===== src/rtl/bmult_bitheap_sched_if.sv =====
`default_nettype none
// ============================================================================
//  Module   : bmult_bitheap_sched_if
//  Brief    : Requester, multiplier and response bundle for the bit-heap
//             multiplier scheduler.
//  Revision : 1.0
// ============================================================================
interface bmult_bitheap_sched_if #(
    parameter int N_REQ = 4,
    parameter int WIDTH = 28
);
    localparam int ID_W = $clog2(N_REQ);

    logic [N_REQ-1:0]       req_valid;
    logic [N_REQ-1:0]       req_ready;
    logic [N_REQ*WIDTH-1:0] req_a;
    logic [N_REQ*WIDTH-1:0] req_b;

    logic                   mul_issue;
    logic [WIDTH-1:0]       mul_a;
    logic [WIDTH-1:0]       mul_b;
    logic [2*WIDTH-1:0]     mul_result;

    logic                   rsp_valid;
    logic                   rsp_ready;
    logic [ID_W-1:0]        rsp_id;
    logic [2*WIDTH-1:0]     rsp_data;

    // Environment side: requesters, multiplier datapath and response consumer.
    modport master (
        output req_valid, req_a, req_b, mul_result, rsp_ready,
        input  req_ready, mul_issue, mul_a, mul_b, rsp_valid, rsp_id, rsp_data
    );

    // Scheduler side.
    modport slave (
        input  req_valid, req_a, req_b, mul_result, rsp_ready,
        output req_ready, mul_issue, mul_a, mul_b, rsp_valid, rsp_id, rsp_data
    );
endinterface
`default_nettype wire


===== src/rtl/bmult_bitheap_sched.sv =====
`default_nettype none
// ============================================================================
//  Module   : bmult_bitheap_sched
//  Brief    : Round-robin scheduler sharing one pipelined bit-heap multiplier
//             among N_REQ requesters, with tag realignment and a credit-
//             protected result FIFO.
//  Revision : 1.0
// ============================================================================
module bmult_bitheap_sched #(
    parameter int N_REQ      = 4,
    parameter int WIDTH      = 28,
    parameter int MUL_LAT    = 1,
    parameter int FIFO_DEPTH = 4
) (
    input  wire logic            clk,
    input  wire logic            rst_n,
    bmult_bitheap_sched_if.slave bus
);
    localparam int ID_W  = $clog2(N_REQ);
    localparam int P_W   = 2 * WIDTH;
    localparam int CR_W  = $clog2(FIFO_DEPTH + 1);
    localparam int PTR_W = (FIFO_DEPTH > 1) ? $clog2(FIFO_DEPTH) : 1;

    localparam logic [CR_W-1:0]  c_full_credits = CR_W'(FIFO_DEPTH);
    localparam logic [PTR_W-1:0] c_last_slot    = PTR_W'(FIFO_DEPTH - 1);
    localparam logic [ID_W-1:0]  c_last_id      = ID_W'(N_REQ - 1);
    localparam logic [ID_W:0]    c_n_req        = (ID_W + 1)'(N_REQ);

    // ------------------------------------------------------------------------
    // State
    // ------------------------------------------------------------------------
    logic [ID_W-1:0]  r_rr_ptr;
    logic [CR_W-1:0]  r_credits;
    logic             r_tag_vld [MUL_LAT];
    logic [ID_W-1:0]  r_tag_id  [MUL_LAT];

    logic [PTR_W-1:0] r_wr_ptr;
    logic [PTR_W-1:0] r_rd_ptr;
    logic [CR_W-1:0]  r_count;
    logic [ID_W-1:0]  r_mem_id   [FIFO_DEPTH];
    logic [P_W-1:0]   r_mem_data [FIFO_DEPTH];

    // ------------------------------------------------------------------------
    // Combinational arbitration
    // ------------------------------------------------------------------------
    logic             w_found;
    logic [ID_W-1:0]  w_gnt;
    logic [ID_W:0]    w_sum;
    logic             w_issue;
    logic [N_REQ-1:0] w_req_ready;
    logic [WIDTH-1:0] w_mul_a;
    logic [WIDTH-1:0] w_mul_b;
    logic             w_rsp_valid;
    logic             w_pop;
    logic             w_push;

    // Scan requesters starting at the round-robin pointer, modulo N_REQ.
    always_comb begin
        w_found = 1'b0;
        w_gnt   = '0;
        w_sum   = '0;
        for (int k = 0; k < N_REQ; k++) begin
            w_sum = {1'b0, r_rr_ptr} + (ID_W + 1)'(k);
            if (w_sum >= c_n_req) begin
                w_sum = w_sum - c_n_req;
            end
            if (!w_found && bus.req_valid[w_sum[ID_W-1:0]]) begin
                w_found = 1'b1;
                w_gnt   = w_sum[ID_W-1:0];
            end
        end
    end

    // A grant always means a handshake, because only valid requesters win.
    assign w_issue = rst_n && (r_credits != '0) && w_found;

    always_comb begin
        w_req_ready = '0;
        w_mul_a     = '0;
        w_mul_b     = '0;
        for (int i = 0; i < N_REQ; i++) begin
            if (w_issue && (w_gnt == ID_W'(i))) begin
                w_req_ready[i] = 1'b1;
                w_mul_a        = bus.req_a[i*WIDTH +: WIDTH];
                w_mul_b        = bus.req_b[i*WIDTH +: WIDTH];
            end
        end
    end

    assign w_rsp_valid = (r_count != '0);
    assign w_pop       = w_rsp_valid && bus.rsp_ready;
    assign w_push      = r_tag_vld[MUL_LAT-1];

    // ------------------------------------------------------------------------
    // Round-robin pointer and credit counter
    // ------------------------------------------------------------------------
    always_ff @(posedge clk) begin
        if (!rst_n) begin
            r_rr_ptr  <= '0;
            r_credits <= c_full_credits;
        end else begin
            if (w_issue) begin
                r_rr_ptr <= (w_gnt == c_last_id) ? '0 : w_gnt + ID_W'(1);
            end
            case ({w_issue, w_pop})
                2'b10:   r_credits <= r_credits - CR_W'(1);
                2'b01:   r_credits <= r_credits + CR_W'(1);
                default: r_credits <= r_credits;
            endcase
        end
    end

    // ------------------------------------------------------------------------
    // Tag pipeline: follows the multiplier so the ID lands with its product
    // ------------------------------------------------------------------------
    always_ff @(posedge clk) begin
        if (!rst_n) begin
            for (int s = 0; s < MUL_LAT; s++) begin
                r_tag_vld[s] <= 1'b0;
                r_tag_id[s]  <= '0;
            end
        end else begin
            r_tag_vld[0] <= w_issue;
            r_tag_id[0]  <= w_gnt;
            for (int s = MUL_LAT - 1; s > 0; s--) begin
                r_tag_vld[s] <= r_tag_vld[s-1];
                r_tag_id[s]  <= r_tag_id[s-1];
            end
        end
    end

    // ------------------------------------------------------------------------
    // Result FIFO (first-word fall-through, no write bypass)
    // ------------------------------------------------------------------------
    function automatic logic [PTR_W-1:0] f_next_ptr(input logic [PTR_W-1:0] p);
        return (p == c_last_slot) ? '0 : p + PTR_W'(1);
    endfunction

    // Credits bound the occupancy, so a push never meets a full FIFO.
    always_ff @(posedge clk) begin
        if (!rst_n) begin
            r_wr_ptr <= '0;
            r_rd_ptr <= '0;
            r_count  <= '0;
            for (int e = 0; e < FIFO_DEPTH; e++) begin
                r_mem_id[e]   <= '0;
                r_mem_data[e] <= '0;
            end
        end else begin
            if (w_push) begin
                r_mem_id[r_wr_ptr]   <= r_tag_id[MUL_LAT-1];
                r_mem_data[r_wr_ptr] <= bus.mul_result;
                r_wr_ptr             <= f_next_ptr(r_wr_ptr);
            end
            if (w_pop) begin
                r_rd_ptr <= f_next_ptr(r_rd_ptr);
            end
            case ({w_push, w_pop})
                2'b10:   r_count <= r_count + CR_W'(1);
                2'b01:   r_count <= r_count - CR_W'(1);
                default: r_count <= r_count;
            endcase
        end
    end

    // ------------------------------------------------------------------------
    // Outputs
    // ------------------------------------------------------------------------
    assign bus.req_ready = w_req_ready;
    assign bus.mul_issue = w_issue;
    assign bus.mul_a     = w_mul_a;
    assign bus.mul_b     = w_mul_b;
    assign bus.rsp_valid = w_rsp_valid;
    assign bus.rsp_id    = r_mem_id[r_rd_ptr];
    assign bus.rsp_data  = r_mem_data[r_rd_ptr];

endmodule
`default_nettype wire


===== src/flat_wrapper.sv =====
// flat-port wrapper written by rule: the top's interface ports become plain ports
module bmult_bitheap_sched_flat 
#(
    parameter int N_REQ      = 4,
    parameter int WIDTH      = 28,
    parameter int MUL_LAT    = 1,
    parameter int FIFO_DEPTH = 4
)
  (clk, rst_n, bus_req_valid, bus_req_a, bus_req_b, bus_mul_result, bus_rsp_ready, bus_req_ready, bus_mul_issue, bus_mul_a, bus_mul_b, bus_rsp_valid, bus_rsp_id, bus_rsp_data);
  bmult_bitheap_sched_if #(.N_REQ(N_REQ), .WIDTH(WIDTH)) bus_i ();
  input  wire logic clk;
  input  wire logic rst_n;
  input wire logic [$bits(bus_i.req_valid)-1:0] bus_req_valid;
  input wire logic [$bits(bus_i.req_a)-1:0] bus_req_a;
  input wire logic [$bits(bus_i.req_b)-1:0] bus_req_b;
  input wire logic [$bits(bus_i.mul_result)-1:0] bus_mul_result;
  input wire logic [$bits(bus_i.rsp_ready)-1:0] bus_rsp_ready;
  output wire logic [$bits(bus_i.req_ready)-1:0] bus_req_ready;
  output wire logic [$bits(bus_i.mul_issue)-1:0] bus_mul_issue;
  output wire logic [$bits(bus_i.mul_a)-1:0] bus_mul_a;
  output wire logic [$bits(bus_i.mul_b)-1:0] bus_mul_b;
  output wire logic [$bits(bus_i.rsp_valid)-1:0] bus_rsp_valid;
  output wire logic [$bits(bus_i.rsp_id)-1:0] bus_rsp_id;
  output wire logic [$bits(bus_i.rsp_data)-1:0] bus_rsp_data;
  assign bus_i.req_valid = bus_req_valid;
  assign bus_i.req_a = bus_req_a;
  assign bus_i.req_b = bus_req_b;
  assign bus_i.mul_result = bus_mul_result;
  assign bus_i.rsp_ready = bus_rsp_ready;
  assign bus_req_ready = bus_i.req_ready;
  assign bus_mul_issue = bus_i.mul_issue;
  assign bus_mul_a = bus_i.mul_a;
  assign bus_mul_b = bus_i.mul_b;
  assign bus_rsp_valid = bus_i.rsp_valid;
  assign bus_rsp_id = bus_i.rsp_id;
  assign bus_rsp_data = bus_i.rsp_data;
  bmult_bitheap_sched #(.N_REQ(N_REQ), .WIDTH(WIDTH), .MUL_LAT(MUL_LAT), .FIFO_DEPTH(FIFO_DEPTH)) u_core (.clk(clk), .rst_n(rst_n), .bus(bus_i));
endmodule

===== config.mk =====
export PLATFORM = ihp-sg13g2
export DESIGN_NAME = bmult_bitheap_sched_flat
export DESIGN_NICKNAME = d
export VERILOG_FILES = /design/src/rtl/bmult_bitheap_sched_if.sv /design/src/rtl/bmult_bitheap_sched.sv /design/src/flat_wrapper.sv
export SDC_FILE = /design/constraint.sdc
export NUM_CORES = 1
export LEC_CHECK = 0
export BUFFER_PORTS_ARGS = -buffer_cell sg13g2_buf_2
export CORE_ASPECT_RATIO = 2
export CORE_UTILIZATION = 41
export DETAILED_ROUTE_END_ITERATION = 7
export SLEW_MARGIN = 5
export SYNTH_ARGS = -nofsm -noshare
export SYNTH_HDL_FRONTEND = slang
export SYNTH_SLANG_ARGS = --single-unit

===== constraint.sdc =====
create_clock -name clk -period 2.7 [get_ports clk]
set_input_delay 0.54 -clock clk [delete_from_list [all_inputs] [get_ports clk]]
set_output_delay 0.54 -clock clk [all_outputs]
set_load 0.1 [all_outputs]

===== ihp-sg13g2_excerpts/config.mk =====
# Excerpt of ihp-sg13g2/config.mk
# The design's config.mk overrides what is set with ?=.
export DONT_USE_CELLS += \
sg13g2_lgcp_1 \
sg13g2_sighold \
sg13g2_slgcp_1 \
sg13g2_dfrbp_2
export IO_PLACER_V ?= Metal2
export IO_PLACER_H ?= Metal3
export MIN_ROUTING_LAYER    ?= Metal2
export MAX_ROUTING_LAYER    ?= Metal5

===== ihp-sg13g2_excerpts/tech.lef =====
# Excerpt of ihp-sg13g2/lef/sg13g2_tech.lef
LAYER Metal1
  TYPE ROUTING ;
  DIRECTION HORIZONTAL ;
  PITCH 0.42 ;
  WIDTH 0.16 ;
END Metal1
LAYER Metal2
  TYPE ROUTING ;
  DIRECTION VERTICAL ;
  PITCH 0.48 ;
  WIDTH 0.20 ;
END Metal2
LAYER Metal3
  TYPE ROUTING ;
  DIRECTION HORIZONTAL ;
  PITCH 0.42 ;
  WIDTH 0.20 ;
END Metal3
LAYER Metal4
  TYPE ROUTING ;
  DIRECTION VERTICAL ;
  PITCH 0.48 ;
  WIDTH 0.20 ;
END Metal4
LAYER Metal5
  TYPE ROUTING ;
  DIRECTION HORIZONTAL ;
  PITCH 0.42 ;
  WIDTH 0.20 ;
END Metal5
# Excerpt of ihp-sg13g2/lef/sg13g2_stdcell.lef
SITE CoreSite
  CLASS CORE ;
  SIZE 0.48 BY 3.78 ;
END CoreSite

===== ihp-sg13g2_excerpts/setRC.tcl =====
# Excerpt of ihp-sg13g2/setRC.tcl
# Resistance in kohm and capacitance in pF, per um of wire. Final timing uses extracted values instead.
set_layer_rc -layer Metal2 -resistance 2.53519E-03 -capacitance 1.69121E-04
set_layer_rc -layer Metal3 -resistance 1.54329E-03 -capacitance 1.82832E-04
set_layer_rc -layer Metal4 -resistance 6.31424E-04 -capacitance 1.66454E-04
set_layer_rc -layer Metal5 -resistance 6.84051E-04 -capacitance 8.57431E-05
set_wire_rc -signal -resistance 2.07259E-03 -capacitance 1.73072E-04
set_wire_rc -clock -resistance 2.48603E-03 -capacitance 1.44812E-04

===== ihp-sg13g2_excerpts/cells.lib =====
/* An excerpt, not the whole library; the values are those that the flow read. It holds, for a
   selection of cell families, the type with the most total area after synthesis (run 1). It also
   covers part of the worst setup path after layout (run 1). Delay tables are given for some arcs of
   that path. Other cells, attributes and tables are omitted. */
/* ihp-sg13g2/lib/sg13g2_stdcell_typ_1p20V_25C.lib */
library (sg13g2_stdcell_typ_1p20V_25C) {
  delay_model : table_lookup;
  capacitive_load_unit (1,pf);
  leakage_power_unit : "1pW";
  time_unit : "1ns";
  voltage_unit : "1V";
  nom_temperature : 25;
  nom_voltage : 1.2;
  operating_conditions (sg13g2_stdcell_typ_1p20V_25C) {
    process : 1;
    temperature : 25;
    voltage : 1.2;
  }
  lu_table_template (TIMING_DELAY_7x7ds1) {
    variable_1 : input_net_transition;
    variable_2 : total_output_net_capacitance;
  }
  cell (sg13g2_buf_2) {
    area : 9.072;
    pin (X) {
      direction : "output";
      function : "A";
      max_capacitance : 0.6;
      timing () {
        related_pin : "A";
        timing_sense : positive_unate;
        timing_type : combinational;
        cell_rise (TIMING_DELAY_7x7ds1) {
          index_1 ("0.0186, 0.0966, 0.174, 0.3294, 0.6408, 1.263, 2.5074");
          index_2 ("0.001, 0.0468, 0.078, 0.1296, 0.216, 0.36, 0.6");
          values ( \
            "0.0560683, 0.126202, 0.169967, 0.241918, 0.362315, 0.562233, 0.895548", \
            "0.0935084, 0.164723, 0.20844, 0.280341, 0.400506, 0.601202, 0.934418", \
            "0.117733, 0.190429, 0.234213, 0.306203, 0.42641, 0.626761, 0.960431", \
            "0.152792, 0.229717, 0.272788, 0.344359, 0.46425, 0.664215, 0.997503", \
            "0.200937, 0.287749, 0.330368, 0.401223, 0.520785, 0.719891, 1.05289", \
            "0.26609, 0.368462, 0.411913, 0.48229, 0.601108, 0.800279, 1.13212", \
            "0.354724, 0.48041, 0.528316, 0.600564, 0.719995, 0.917843, 1.24889" \
          );
        }
      }
    }
    pin (A) {
      direction : "input";
      capacitance : 0.00261926;
      rise_capacitance : 0.002663;
      fall_capacitance : 0.00257552;
    }
  }
  cell (sg13g2_dfrbpq_1) {
    area : 48.9888;
    cell_leakage_power : 510.516;
    pin (Q) {
      direction : "output";
      function : "IQ";
      max_capacitance : 0.3;
    }
    pin (CLK) {
      direction : "input";
      capacitance : 0.00276968;
      rise_capacitance : 0.00296935;
      fall_capacitance : 0.00253673;
    }
    pin (D) {
      direction : "input";
      capacitance : 0.00141962;
      rise_capacitance : 0.00140953;
      fall_capacitance : 0.00142972;
    }
    pin (RESET_B) {
      direction : "input";
      capacitance : 0.00508666;
      rise_capacitance : 0.00509659;
      fall_capacitance : 0.00507838;
    }
    ff (IQ,IQN) {
      clear : "RESET_B'";
      clocked_on : "CLK";
      next_state : "D";
    }
  }
  cell (sg13g2_mux4_1) {
    area : 38.1024;
    cell_leakage_power : 464.975;
    pin (X) {
      direction : "output";
      function : "(A0*(!S0*!S1))+(A1*(S0*!S1))+(A2*(!S0*S1))+(A3*(S0*S1))";
      max_capacitance : 0.3;
    }
    pin (A0) {
      direction : "input";
      capacitance : 0.0027824;
      rise_capacitance : 0.00282588;
      fall_capacitance : 0.00273892;
    }
    pin (A1) {
      direction : "input";
      capacitance : 0.00275974;
      rise_capacitance : 0.00280055;
      fall_capacitance : 0.00271894;
    }
    pin (A2) {
      direction : "input";
      capacitance : 0.00278105;
      rise_capacitance : 0.0028228;
      fall_capacitance : 0.0027393;
    }
    pin (A3) {
      direction : "input";
      capacitance : 0.00284281;
      rise_capacitance : 0.00288339;
      fall_capacitance : 0.00280222;
    }
    pin (S0) {
      direction : "input";
      capacitance : 0.00824878;
      rise_capacitance : 0.00983066;
      fall_capacitance : 0.0066669;
    }
    pin (S1) {
      direction : "input";
      capacitance : 0.00501805;
      rise_capacitance : 0.0050733;
      fall_capacitance : 0.0049628;
    }
  }
  cell (sg13g2_o21ai_1) {
    area : 9.072;
    cell_leakage_power : 126.64;
    pin (Y) {
      direction : "output";
      function : "!((A1+A2)*B1)";
      max_capacitance : 0.3;
    }
    pin (A1) {
      direction : "input";
      capacitance : 0.00337155;
      rise_capacitance : 0.00346418;
      fall_capacitance : 0.00327892;
    }
    pin (A2) {
      direction : "input";
      capacitance : 0.0033406;
      rise_capacitance : 0.00352754;
      fall_capacitance : 0.00315366;
    }
    pin (B1) {
      direction : "input";
      capacitance : 0.00320963;
      rise_capacitance : 0.00329962;
      fall_capacitance : 0.00311964;
    }
  }
  cell (sg13g2_or3_1) {
    area : 12.7008;
    pin (X) {
      direction : "output";
      function : "(A+B+C)";
      max_capacitance : 0.3;
      timing () {
        related_pin : "B";
        timing_sense : positive_unate;
        timing_type : combinational;
        cell_fall (TIMING_DELAY_7x7ds1) {
          index_1 ("0.0186, 0.0966, 0.174, 0.3294, 0.6408, 1.263, 2.5074");
          index_2 ("0.001, 0.0234, 0.039, 0.0648, 0.108, 0.18, 0.3");
          values ( \
            "0.128107, 0.203094, 0.240933, 0.300179, 0.396809, 0.556906, 0.823261", \
            "0.156272, 0.231527, 0.269774, 0.328907, 0.425563, 0.585704, 0.852069", \
            "0.177169, 0.254006, 0.292505, 0.351961, 0.448708, 0.608977, 0.87564", \
            "0.209146, 0.28931, 0.328312, 0.388304, 0.485781, 0.645965, 0.91237", \
            "0.253286, 0.340232, 0.380473, 0.440705, 0.538595, 0.699444, 0.966367", \
            "0.31122, 0.411361, 0.453286, 0.516435, 0.613602, 0.774322, 1.04102", \
            "0.38955, 0.50993, 0.557556, 0.623937, 0.725409, 0.886033, 1.15326" \
          );
        }
      }
    }
    pin (A) {
      direction : "input";
      capacitance : 0.00259423;
      rise_capacitance : 0.00260481;
      fall_capacitance : 0.00258366;
    }
    pin (B) {
      direction : "input";
      capacitance : 0.00252763;
      rise_capacitance : 0.00256438;
      fall_capacitance : 0.00249088;
    }
    pin (C) {
      direction : "input";
      capacitance : 0.00240308;
      rise_capacitance : 0.00249939;
      fall_capacitance : 0.00230678;
    }
  }
}

# The excerpt's cells in the synthesized netlist (run 1)
[synth_cells_by_type]
columns = ["cell", "n", "total_area_um2"]
rows = [
  ["dfrbpq_1", 249, 12198.2],
  ["mux4_1", 58, 2209.9],
  ["o21ai_1", 229, 2077.5],
  ["buf_2", 47, 426.4],
  ["or3_1", 2, 25.4],
  ["other types (29)", 993, 8584.3],
  ["total", 1578, 25521.8],
]

# Slew, load and delay along the final worst setup path (run 1)
# With extracted wires. A load is pins plus wire; the timer also models wire resistance, so a delay can differ from the table's value at that load.
[layout_path_start]
path_type = "input-to-output"
port_arrival_ns = 0.5400
[layout_arcs]
columns = ["cell", "pins", "edges", "wire_delay_in_ns", "input_slew_ns", "load_cap_pF", "arc_delay_ns", "t_out_ns"]
rows = [
  ["buf_2", "A->X", "rise->rise", 0.0001, 0.0002, 0.0232, 0.0809, 0.6210],
  ["nor4_1", "C->Y", "rise->fall", 0.0004, 0.0564, 0.0078, 0.0617, 0.6830],
  ["or3_1", "B->X", "fall->fall", 0.0001, 0.0474, 0.0247, 0.2167, 0.8998],
  ["inv_4", "A->Y", "fall->rise", 0.0002, 0.0966, 0.0525, 0.0840, 0.9841],
  ["nand3_1", "A->Y", "rise->fall", 0.0003, 0.0728, 0.0559, 0.3986, 1.3830],
  ["buf_1", "A->X", "fall->fall", 0.0027, 0.4691, 0.0365, 0.2427, 1.6284],
  ["buf_1", "A->X", "fall->fall", 0.0008, 0.1221, 0.0077, 0.1092, 1.7384],
  ["nor2_1", "B->Y", "fall->rise", 0.0000, 0.0357, 0.0179, 0.1421, 1.8805],
  ["buf_16", "A->X", "rise->rise", 0.0001, 0.1615, 0.1043, 0.1346, 2.0152],
]
[layout_path_end]
arrival_ns = 2.0170
required_ns = 2.1600
setup_slack_ns = 0.1430

==> impl_metrics.tcl, run 1 <==
set metrics [dict create \
    status "finished clean" \
    yosys.area_share.simple_pct 15.0 \
    p_per_area_mw_per_mm2 403 \
    path_class "in2out" \
    cp-start-kind "input pin" \
    fin_setup_tns_ns 0 \
    ys.flop_type "dfrbpq_1" \
    port-buffer-count 406 \
    grt_start_max_net_pins 9 \
    synth_comb_area_leader "compound AO/OA/AOI/OAI gates" \
    clock_latency_ns 0.26 \
    drc 0 \
    slew_violations 0 \
    totalWireLength_um 69700 \
    worst_pin_slew_ns 0.499 \
    finalInstanceArea_sq_mm 0.0356 \
    die_x_um 211 \
    drive_gt1_share_pct 20.3 \
    cts_tree "done" \
    postRouteAntennaNets 0 \
    setup_violations 0 \
    fin_hold_ws_ns 0.292 \
    syn_to_final_growth_pct 39.3 \
    critPathMaxFanout 8 \
    pwr-share-clk_pct 23.6 \
    drv_fanout 0 \
    max_slew_margin_pct 80.1 \
    synthXorXnorAreaFrac_pct 0.626 \
    die_h_um 388 \
    io_pins 407 \
    die-area_sq_mm 0.0820 \
    via_per_inst 5.79 \
    rsz0062_at_grt "false" \
    first_iter_violations 946 \
    required_ns 2.16 \
    cts_buffers 41 \
    fin_nets 2654 \
    ir_drop_v 0.00622 \
    num_vias 13700 \
    cts_hold_buf 0 \
    cts-htree-levels 3 \
    cap_violations 0 \
    gp_congestion 0.719 \
    floorplan.initialDensity_pct 41.7 \
    place_area_sq_mm 0.0336 \
    ys_types 34 \
    cts_sinks 249 \
    place_hpwl_um 57900 \
    wl_per_cell_um 29.4 \
    dr.pass1.iters 4 \
    antenna_found_initial 0 \
    ys_ff_latch 249 \
    p_int_mw 10.0 \
    syn-cell-area_sq_mm 0.0255 \
    yosysTopAreaCell "dfrbpq_1" \
    synth_compound_area_share_pct 15.9 \
    syn_area_per_cell_sq_um 16.2 \
    fmax_ghz 0.391 \
    synthesis.instances 1578 \
    cts-resized-gates 0 \
    yosysSeqAreaShare_pct 47.8 \
    leakagePower_nw 1870 \
    root_buffer "buf_16" \
    netSwitchingFraction_pct 30.1 \
    min_period_ns 2.56 \
    track_usage_pct 11.2 \
    synth_mux_area_share_pct 10.4 \
    netlist.area_leader.share_pct 47.8 \
    seqPwrFrac_pct 39.2 \
    taps 0 \
    cp.arrival_ns 2.02 \
    grt_pass1_wl_um 103000 \
    pwr-share-comb_pct 37.2 \
    clk_pin_slew_ns 0.02 \
    p_switching_mw 4.31 \
    post-route-period-util_pct 94.7 \
    hp-class "reg2reg" \
    grt_overflow_total 0 \
    clock_skew_ns 0.00267 \
    synth_area_leaders "dfrbpq_1, mux4_1, o21ai_1" \
    core_area_sq_mm 0.0613 \
    finalHoldViolCount 0 \
    grt_pass1_vias 13900 \
    yosysWarningCount 1 \
    endpoint_kind "primary output" \
    diodes 0 \
    clk_path_buf_depth 3 \
    fp-row-count 92 \
    power.total_mw 14.3 \
]
## area by class of cell
class | count | area [sq um]
fill | 3257 | 25700
inverter | 205 | 1120
clock inverter | 1 | 5.44
tie | 249 | 1810
timing repair buffer | 651 | 7810
clock buffer | 42 | 1910
sequential | 249 | 12200
multi-input combinational | 970 | 10700
## worst paths after layout
kind                            cells past startpoint                       to                  start  slack [ns]
worst max-delay path                                9         bus_req_ready[0]       bus_req_valid[1]        0.14
worst max register to register                      8  u_core.r_mem_data[2][4]    u_core.r_tag_vld[0]        1.17
worst min register to register                      2    u_core.r_mem_id[0][0]  u_core.r_mem_id[0][0]        0.29
worst min-delay path                                2    u_core.r_mem_id[0][0]  u_core.r_mem_id[0][0]        0.29
## cells in the mapped netlist, drive strengths merged, types with 7 or more instances
master / number
mux2: 25
nand2: 241
nand4: 23
dfrbpq: 249
inv: 205
a21o: 24
nor3: 56
buf: 153
xnor2: 7
nand3: 77
o21ai: 229
mux4: 58
nand3b: 23
nor2: 17
a21oi: 79
a22oi: 85
## power by group through the flow
stage | Combinational, mW | Clock [mW] | Sequential [mW]
after floorplan | 3.48 | 0 | 5.59
after global placement | 5.27 | 0 | 5.64
after detailed placement | 5.31 | 0 | 5.66
after CTS | 5.32 | 3.43 | 5.62
after global routing | 5.55 | 3.56 | 5.64
final | 5.33 | 3.39 | 5.62
## cell families after synthesis
kind of cell	after synthesis
DFF	249
and+or+nand+nor	457
AOI/OAI and AO/OA	419
muxes	83
other	1
buffers and inverters	358
xor gates and xnor gates	11
## worst max-delay path, cell delays in order
cell and delay (ns):
buf_2 0.08, nor4_1 0.06, or3_1 0.22, inv_4 0.08, nand3_1 0.40, buf_1 0.24, buf_1 0.11, nor2_1 0.14
buf_16 0.13
## registers in the layout, summed over array words and instances, names as in the netlist, named ones only
signal / flops
u_core.r_tag_vld: 1
u_core.r_mem_data: 224
u_core.r_rd_ptr: 2
u_core.r_tag_id: 2
u_core.r_rr_ptr: 2
u_core.r_wr_ptr: 2
u_core.r_count: 3
u_core.r_mem_id: 8
u_core.r_credits: 3
## metrics by stage
step                utilization [%]  setup WS (ns)  instances
floorplan                         -         0.0530       1826
global placement               54.9          0.199       2321
detailed placement             54.9          0.129       2321
CTS                            58.0          0.128       2364
global route                   58.0         0.0584       2367
finish                         58.0          0.143       2367
## cell usage in the layout (no fill, tap or decap), types with 2 or more instances in the layout
master | synthesis | final
nand2_2 | 2 | 2
a21o_1 | 24 | 24
a221oi_1 | 2 | 2
tiehi | 1 | 249
nor2b_1 | 2 | 2
buf_2 | 47 | 363
mux2_1 | 25 | 25
xor2_1 | 4 | 4
xnor2_1 | 7 | 7
or2_1 | 3 | 3
nand2_1 | 239 | 239
nand3_1 | 77 | 77
mux4_1 | 58 | 58
nand3b_1 | 23 | 23
or3_1 | 2 | 2
buf_1 | 80 | 218
and2_1 | 5 | 5
nand4_1 | 23 | 23
o21ai_1 | 229 | 229
dfrbpq_1 | 249 | 249
nand2b_1 | 5 | 5
a21oi_1 | 78 | 78
inv_1 | 204 | 205
nor2_1 | 16 | 16
buf_16 | 0 | 103
a22oi_1 | 85 | 85
buf_4 | 15 | 5
buf_8 | 11 | 4
nor3_1 | 56 | 56
## metal layers
layer | global-route usage (%) | wire (um)
Metal5 | 0 | 32
Metal4 | 0.585 | 2990
Metal3 | 17.0 | 30900
Metal2 | 28.3 | 35700
## timing repair
item | 4_1_cts | 5_1_grt
setup buffers | 0 | 3
hold endpoints to repair | 0 | 0
setup endpoints to repair | 0 | 6
Note: power is estimated with default switching activity, not from simulation.
==> inputs of run 2 (changes only) <==
--- a/config.mk
+++ b/config.mk
@@ -5,6 +5,7 @@
 export SDC_FILE = /design/constraint.sdc
 export NUM_CORES = 1
 export LEC_CHECK = 0
+export ABC_AREA = 1
 export BUFFER_PORTS_ARGS = -buffer_cell sg13g2_buf_2
 export CORE_ASPECT_RATIO = 2
 export CORE_UTILIZATION = 41
==> run 2 against run 1 <==
Global-route usage is 0.33 points higher. First-iteration DRC count decreased by 0.63%. Core utilization increased by 0.13 points. Setup slack improved by 0.053 ns. Count of clock-buffer cells in the layout did not move. Sequential share of layout area decreased by 1.4 points. Synthesized cell count is 28% higher. Cell count rose by 19%. Combinational power increased by 86%.
==> impl_metrics.tcl, run 2 <==
set metrics [dict create \
    status "finished clean" \
    ys_types 25 \
    postRouteAntennaNets 0 \
    fin_setup_tns_ns 0 \
    drc 0 \
    ir_drop_v 0.0238 \
    fp-row-count 94 \
    max_slew_margin_pct 75.2 \
    via_per_inst 5.44 \
    setup_violations 0 \
    yosysSeqAreaShare_pct 45.9 \
    die-area_sq_mm 0.0849 \
    critPathMaxFanout 8 \
    grt_start_max_net_pins 9 \
    synthesis.instances 2024 \
    core_area_sq_mm 0.0638 \
    required_ns 2.16 \
    syn-cell-area_sq_mm 0.0266 \
    grt_overflow_total 0 \
    cts_tree "done" \
    yosysWarningCount 1 \
    fillers 3555 \
    leakagePower_nw 1920 \
    reg2reg_depth 5 \
    finalHoldViolCount 0 \
    layout_common_cells "nand2_1, buf_2, inv_1" \
    cp-start-kind "input pin" \
    ys_top_cells_by_count "nand2_1, inv_1, dfrbpq_1, o21ai_1, nor2_1" \
    cts_buffers 41 \
    critPathLaunch "bus_req_valid[1]" \
    cts_sinks 249 \
    netlist.area_leader.share_pct 45.9 \
    port-buffer-count 406 \
    ys.flop_type "dfrbpq_1" \
    root_buffer "buf_16" \
    wl_per_cell_um 26.5 \
    cpMaxStageDelayCell "nand4_1" \
    grt_pass1_wl_um 111000 \
    drv_fanout 0 \
    ff2ff_setup_slack_ns 1.01 \
    place_inst 2765 \
    slew_violations 0 \
    antenna_found_initial 0 \
    diodes 0 \
    yosysTopAreaCell "dfrbpq_1" \
    cap_violations 0 \
    reg.largest.list "u_core.r_mem_data x224, u_core.r_mem_id x8" \
    path_cells "buf_2 > nand2_1 > nand2_1 > nor2_2 > nand4_1 > nand2_1 > nor2_2 > nand2_1 > buf_8 > buf_4 > buf_2 > nor3_1 > nor2_1 > nand2_1 > buf_16" \
    synth_area_leaders "dfrbpq_1, nand2_1, o21ai_1" \
    min_period_ns 2.50 \
    metal3_length_um 31500 \
    clk_path_buf_depth 3 \
    die_x_um 215 \
    final_common_cell "nand2_1" \
    fin_nets 3098 \
    clock_skew_ns 0.00917 \
    cp.arrival_ns 1.96 \
    place_hpwl_um 62400 \
    power.total_mw 19.0 \
    num_vias 15300 \
    synth_most_common_cell "nand2_1" \
    fmax_ghz 0.399 \
    clock_latency_ns 0.26 \
    hp-class "reg2reg" \
    wl_metal4_um 3420 \
    critPathMaxStageDelay_ns 0.17 \
    cp_top_family "simple AND/OR/NAND/NOR gates" \
    place_ws_ns 0.0973 \
    path_buf_inv 5 \
    wl_metal2_um 39600 \
    syn_area_per_cell_sq_um 13.1 \
    crit_top_cell "nand2_1" \
    r2r_end "u_core.r_mem_data[1][40]" \
    dr.pass1.iters 5 \
    floorplan.initialDensity_pct 41.6 \
    endpoint_kind "primary output" \
    p_per_area_mw_per_mm2 511 \
    syn_to_final_growth_pct 39.7 \
    gp_congestion 0.710 \
    worst_pin_slew_ns 0.621 \
    grt_pass1_vias 15500 \
    io_pins 407 \
    track_usage_pct 11.5 \
    setup_slack_ns 0.196 \
    first_iter_violations 940 \
    totalWireLength_um 74600 \
    clk_pin_slew_ns 0.02 \
    ys_ff_latch 249 \
    rsz0062_at_grt "false" \
    cts-htree-levels 3 \
    post-route-period-util_pct 92.7 \
    final_cells 2811 \
    drive_gt1_share_pct 21.7 \
    taps 0 \
    regMostFlops "u_core.r_mem_data" \
    endpoint "bus_mul_a[11]" \
    cp_num_cells 15 \
    r2r-start "u_core.r_tag_vld[0]" \
    die_h_um 395 \
    path_class "in2out" \
    largest_reg_flops 224 \
]
## run 2: cell types whose count changed in the layout (fill, tap and decap cells not counted), sizes merged, moves of 58 or more
| cell | previous run | this run |
|---|---|---|
| nor3 | 56 | 174 |
| nand3 | 77 | 4 |
| nor2 | 17 | 144 |
| inv | 206 | 369 |
| nand2 | 241 | 449 |
| mux4 | 58 | 0 |
## run 2: cell families after synthesis
| group | after synthesis | share of synthesized area (%) |
|---|---|---|
| DFF | 249 | 45.9 |
| buffers and inverters | 508 | 12.4 |
| and+or+nand+nor | 833 | 26.3 |
| other | 1 | 0.0273 |
| AOI/OAI and AO/OA | 428 | 15.0 |
| xor gates and xnor gates | 5 | 0.273 |
## run 2: final cells by class
type                    count  area [sq um]  share of cell area, %
clock buffers              42          1910                   5.13
tie cells                 249          1810                   4.87
flip-flops and latches    249         12200                   32.9
repair buffers            636          8010                   21.6
clock inverters             1          5.44                 0.0147
inverters                 368          2010                   5.41
multi-input cells        1266         11200                   30.1
## run 2: through the flow
stage	instance area, sq um	hold WS, ns	utilization [%]
6_report	37100	0.280	58.2
2_1_floorplan	28400	0.257	-
3_5_place_dp	35000	0.274	54.9
4_1_cts	36900	0.284	57.9
3_3_place_gp	35000	0.269	54.9
5_1_grt	37100	0.298	58.2
## run 2: what timing repair did
item	4_1_cts	5_1_grt
pin swaps	0	3
setup endpoints to repair	11	54
endpoints found under the hold margin	0	0
setup buffers	0	3
resized for setup	2	46
hold buffers	0	0
## run 2: worst min path at each step
stage / slack, ns / from / cells after the start / to
5_1_grt: 0.30 / u_core.r_rd_ptr[1] / 1 / register
4_1_cts: 0.28 / u_core.r_rd_ptr[1] / 1 / register
3_3_place_gp: 0.27 / u_core.r_rd_ptr[1] / 1 / register
2_1_floorplan: 0.26 / u_core.r_rd_ptr[1] / 1 / register
6_report: 0.28 / u_core.r_rd_ptr[1] / 1 / register
3_5_place_dp: 0.27 / u_core.r_rd_ptr[1] / 1 / register
## run 2: report_power, final
group | total, mW | switching, mW | internal (mW)
logic | 9.94 | 6.16 | 3.78
registers | 5.65 | 0.146 | 5.50
clock network | 3.39 | 1.12 | 2.26
total | 19.0 | 7.43 | 11.5
## run 2: worst register-to-register path: stages, from the launching register on
cell	delay (ns)
dfrbpq_1	0.22
nand2_1	0.15
o21ai_1	0.53
buf_1	0.33
buf_1	0.24
o21ai_1	0.09
## run 2: metal layers
metal	track usage, %	share of wire (%)	up-vias
Metal1	-	-	7863
Metal2	29.4	53	6928
Metal3	17.2	42	485
Metal4	0.411	4.6	2
Metal5	0	0.0040	-
==> inputs of run 3 (changes only) <==
--- a/config.mk
+++ b/config.mk
@@ -8,7 +8,7 @@
 export ABC_AREA = 1
 export BUFFER_PORTS_ARGS = -buffer_cell sg13g2_buf_2
 export CORE_ASPECT_RATIO = 2
-export CORE_UTILIZATION = 41
+export CORE_UTILIZATION = 31
 export DETAILED_ROUTE_END_ITERATION = 7
 export SLEW_MARGIN = 5
 export SYNTH_ARGS = -nofsm -noshare
==> run 3 against run 2 <==
Non-clock buffer count is 1 lower. Design area is 1.7% higher. Routed wire length is 1.4% higher. Count of clock-buffer cells in the layout stayed put. Critical path type unchanged.
==> impl_metrics.tcl, run 3 (same netlist as run 2, synthesis figures left out) <==
set metrics [dict create \
    setup_violations 0 \
    taps 0 \
    status "finished clean" \
    r2r_end "u_core.r_mem_data[1][46]" \
    cp.arrival_ns 1.95 \
    cpMaxStageDelayCell "o21ai_1" \
    r2r-start "u_core.r_tag_vld[0]" \
    post-route-period-util_pct 92.3 \
    core_area_sq_mm 0.0850 \
    regMostFlops "u_core.r_mem_data" \
    worst_pin_slew_ns 0.815 \
    required_ns 2.16 \
    port-buffer-count 406 \
    slew_violations 0 \
    critPathMaxStageDelay_ns 0.12 \
    cts_sinks 249 \
    power.total_mw 19.3 \
    diodes 0 \
    grt_pass1_vias 14900 \
    min_period_ns 2.49 \
    clk_pin_slew_ns 0.02 \
    path_class "in2out" \
    postRouteAntennaNets 0 \
    io_pins 407 \
    via_per_inst 5.31 \
    critPathMaxFanout 8 \
    path_buf_inv 6 \
    reg2reg_depth 6 \
    endpoint "bus_mul_a[11]" \
    place_hpwl_um 63900 \
    fin_nets 3097 \
    die_x_um 242 \
    dr.pass1.iters 6 \
    syn_to_final_growth_pct 42.1 \
    finalHoldViolCount 0 \
    p_per_area_mw_per_mm2 510 \
    gp_congestion 0.724 \
    die-area_sq_mm 0.109 \
    totalWireLength_um 75600 \
    cts_buffers 41 \
    ff2ff_setup_slack_ns 0.85 \
    clk_path_buf_depth 3 \
    cts_hold_buf 0 \
    fin_setup_tns_ns 0 \
    grt_overflow_total 0 \
    wl_per_cell_um 26.9 \
    fillers 5305 \
    pwr-share-comb_pct 53.0 \
    leakagePower_nw 3200 \
    reg.largest.list "u_core.r_mem_data x224, u_core.r_mem_id x8" \
    layout_common_cells "nand2_1, inv_1, buf_2" \
    cp_top_family "simple AND/OR/NAND/NOR gates" \
    cp_num_cells 16 \
    first_iter_violations 960 \
    grt_start_max_net_pins 9 \
    pwr-share-clk_pct 17.7 \
    floorplan.initialDensity_pct 31.2 \
    critPathLaunch "bus_req_valid[2]" \
    netSwitchingFraction_pct 38.7 \
    cp-start-kind "input pin" \
    p_int_mw 11.8 \
    root_buffer "buf_16" \
    antenna_found_initial 0 \
    cts_tree "done" \
    fp-row-count 109 \
    max_slew_margin_pct 67.5 \
    p_switching_mw 7.45 \
    largest_reg_flops 224 \
    grt_pass1_wl_um 111000 \
    clock_skew_ns 0.00648 \
    drive_gt1_share_pct 21.9 \
    final_common_cell "nand2_1" \
    die_h_um 449 \
    num_vias 14900 \
    clock_latency_ns 0.26 \
    fmax_ghz 0.401 \
    rsz0062_at_grt "true" \
    drv_fanout 0 \
    cts-htree-levels 3 \
    drc 0 \
    hold_start "u_core.r_mem_data[3][12]" \
    seqPwrFrac_pct 29.3 \
    cap_violations 0 \
    ir_drop_v 0.0131 \
    fin_hold_ws_ns 0.286 \
    endpoint_kind "primary output" \
    path_cells "buf_2 > nand2_1 > inv_1 > nor2_1 > nor2_1 > o21ai_1 > nand2_1 > nor2_2 > nand2_2 > buf_8 > buf_2 > buf_2 > nor3_1 > nor2_1 > nand2_1 > buf_16" \
    track_usage_pct 9.10 \
    hp-class "reg2reg" \
]
-- run 3: changes by cell type in the layout (fill, tap and decap cells not counted), moves of 7 or more --
cell	before	now
buf_16	106	125
buf_2	377	363
buf_4	11	21
buf_1	172	163
buf_8	12	5
-- run 3: per-stage QoR --
stage	setup WS [ns]	util [%]	area, sq um	cells
final	0.209	44.4	37700	2810
after CTS	0.0213	44.1	37500	2809
after global placement	0.0888	41.9	35600	2765
after detailed placement	0.101	41.9	35600	2765
after floorplan	0.0388	-	28400	2272
after global routing	-0.00319	44.4	37700	2810
-- run 3: how the worst min path moves through the flow --
stage / endpoint / cells after the start
global route: u_core.r_mem_data[3][17] / 2
finish: u_core.r_mem_data[3][12] / 2
detailed placement: u_core.r_mem_data[0][50] / 2
floorplan: register / 1
CTS: u_core.r_mem_data[0][50] / 2
global placement: u_core.r_mem_data[0][26] / 2
-- run 3: metal layers --
| metal | global-route usage (%) | wire length, um |
|---|---|---|
| Metal2 | 24.0 | 41000 |
| Metal3 | 13.1 | 31200 |
| Metal4 | 0.359 | 3410 |
| Metal5 | 0 | 0 |
-- run 3: final cells by class --
cell class                 instances  area (sq um)  area share (%)
multi-input combinational       1266         11200            29.6
clock inverter                     1          5.44          0.0144
inverter                         368          2010            5.32
tie                              249          1810            4.79
timing repair buffer             635          8660            23.0
clock buffer                      42          1910            5.05
sequential                       249         12200            32.3
-- run 3: worst register-to-register path, stage delays in order (launching register included) --
cell and delay, ns:
dfrbpq_1 0.23, nand2_1 0.16, nor3_1 0.66, buf_4 0.34, buf_1 0.18, nand2_1 0.10
o21ai_1 0.05
-- run 3: power groups by stage --
stage / sequential, mW / clock [mW] / combinational, mW
after floorplan: 5.63 / 0 / 5.52
after global placement: 5.68 / 0 / 10.0
after detailed placement: 5.68 / 0 / 10.0
after CTS: 5.64 / 3.44 / 10.1
after global routing: 5.67 / 3.58 / 10.7
final: 5.64 / 3.42 / 10.2
-- run 3: timing repair --
action                     in CTS  in global routing
resized for setup               3                 59
setup buffers                   1                  1
pin swaps                       1                  1
setup endpoints to repair      18                 57
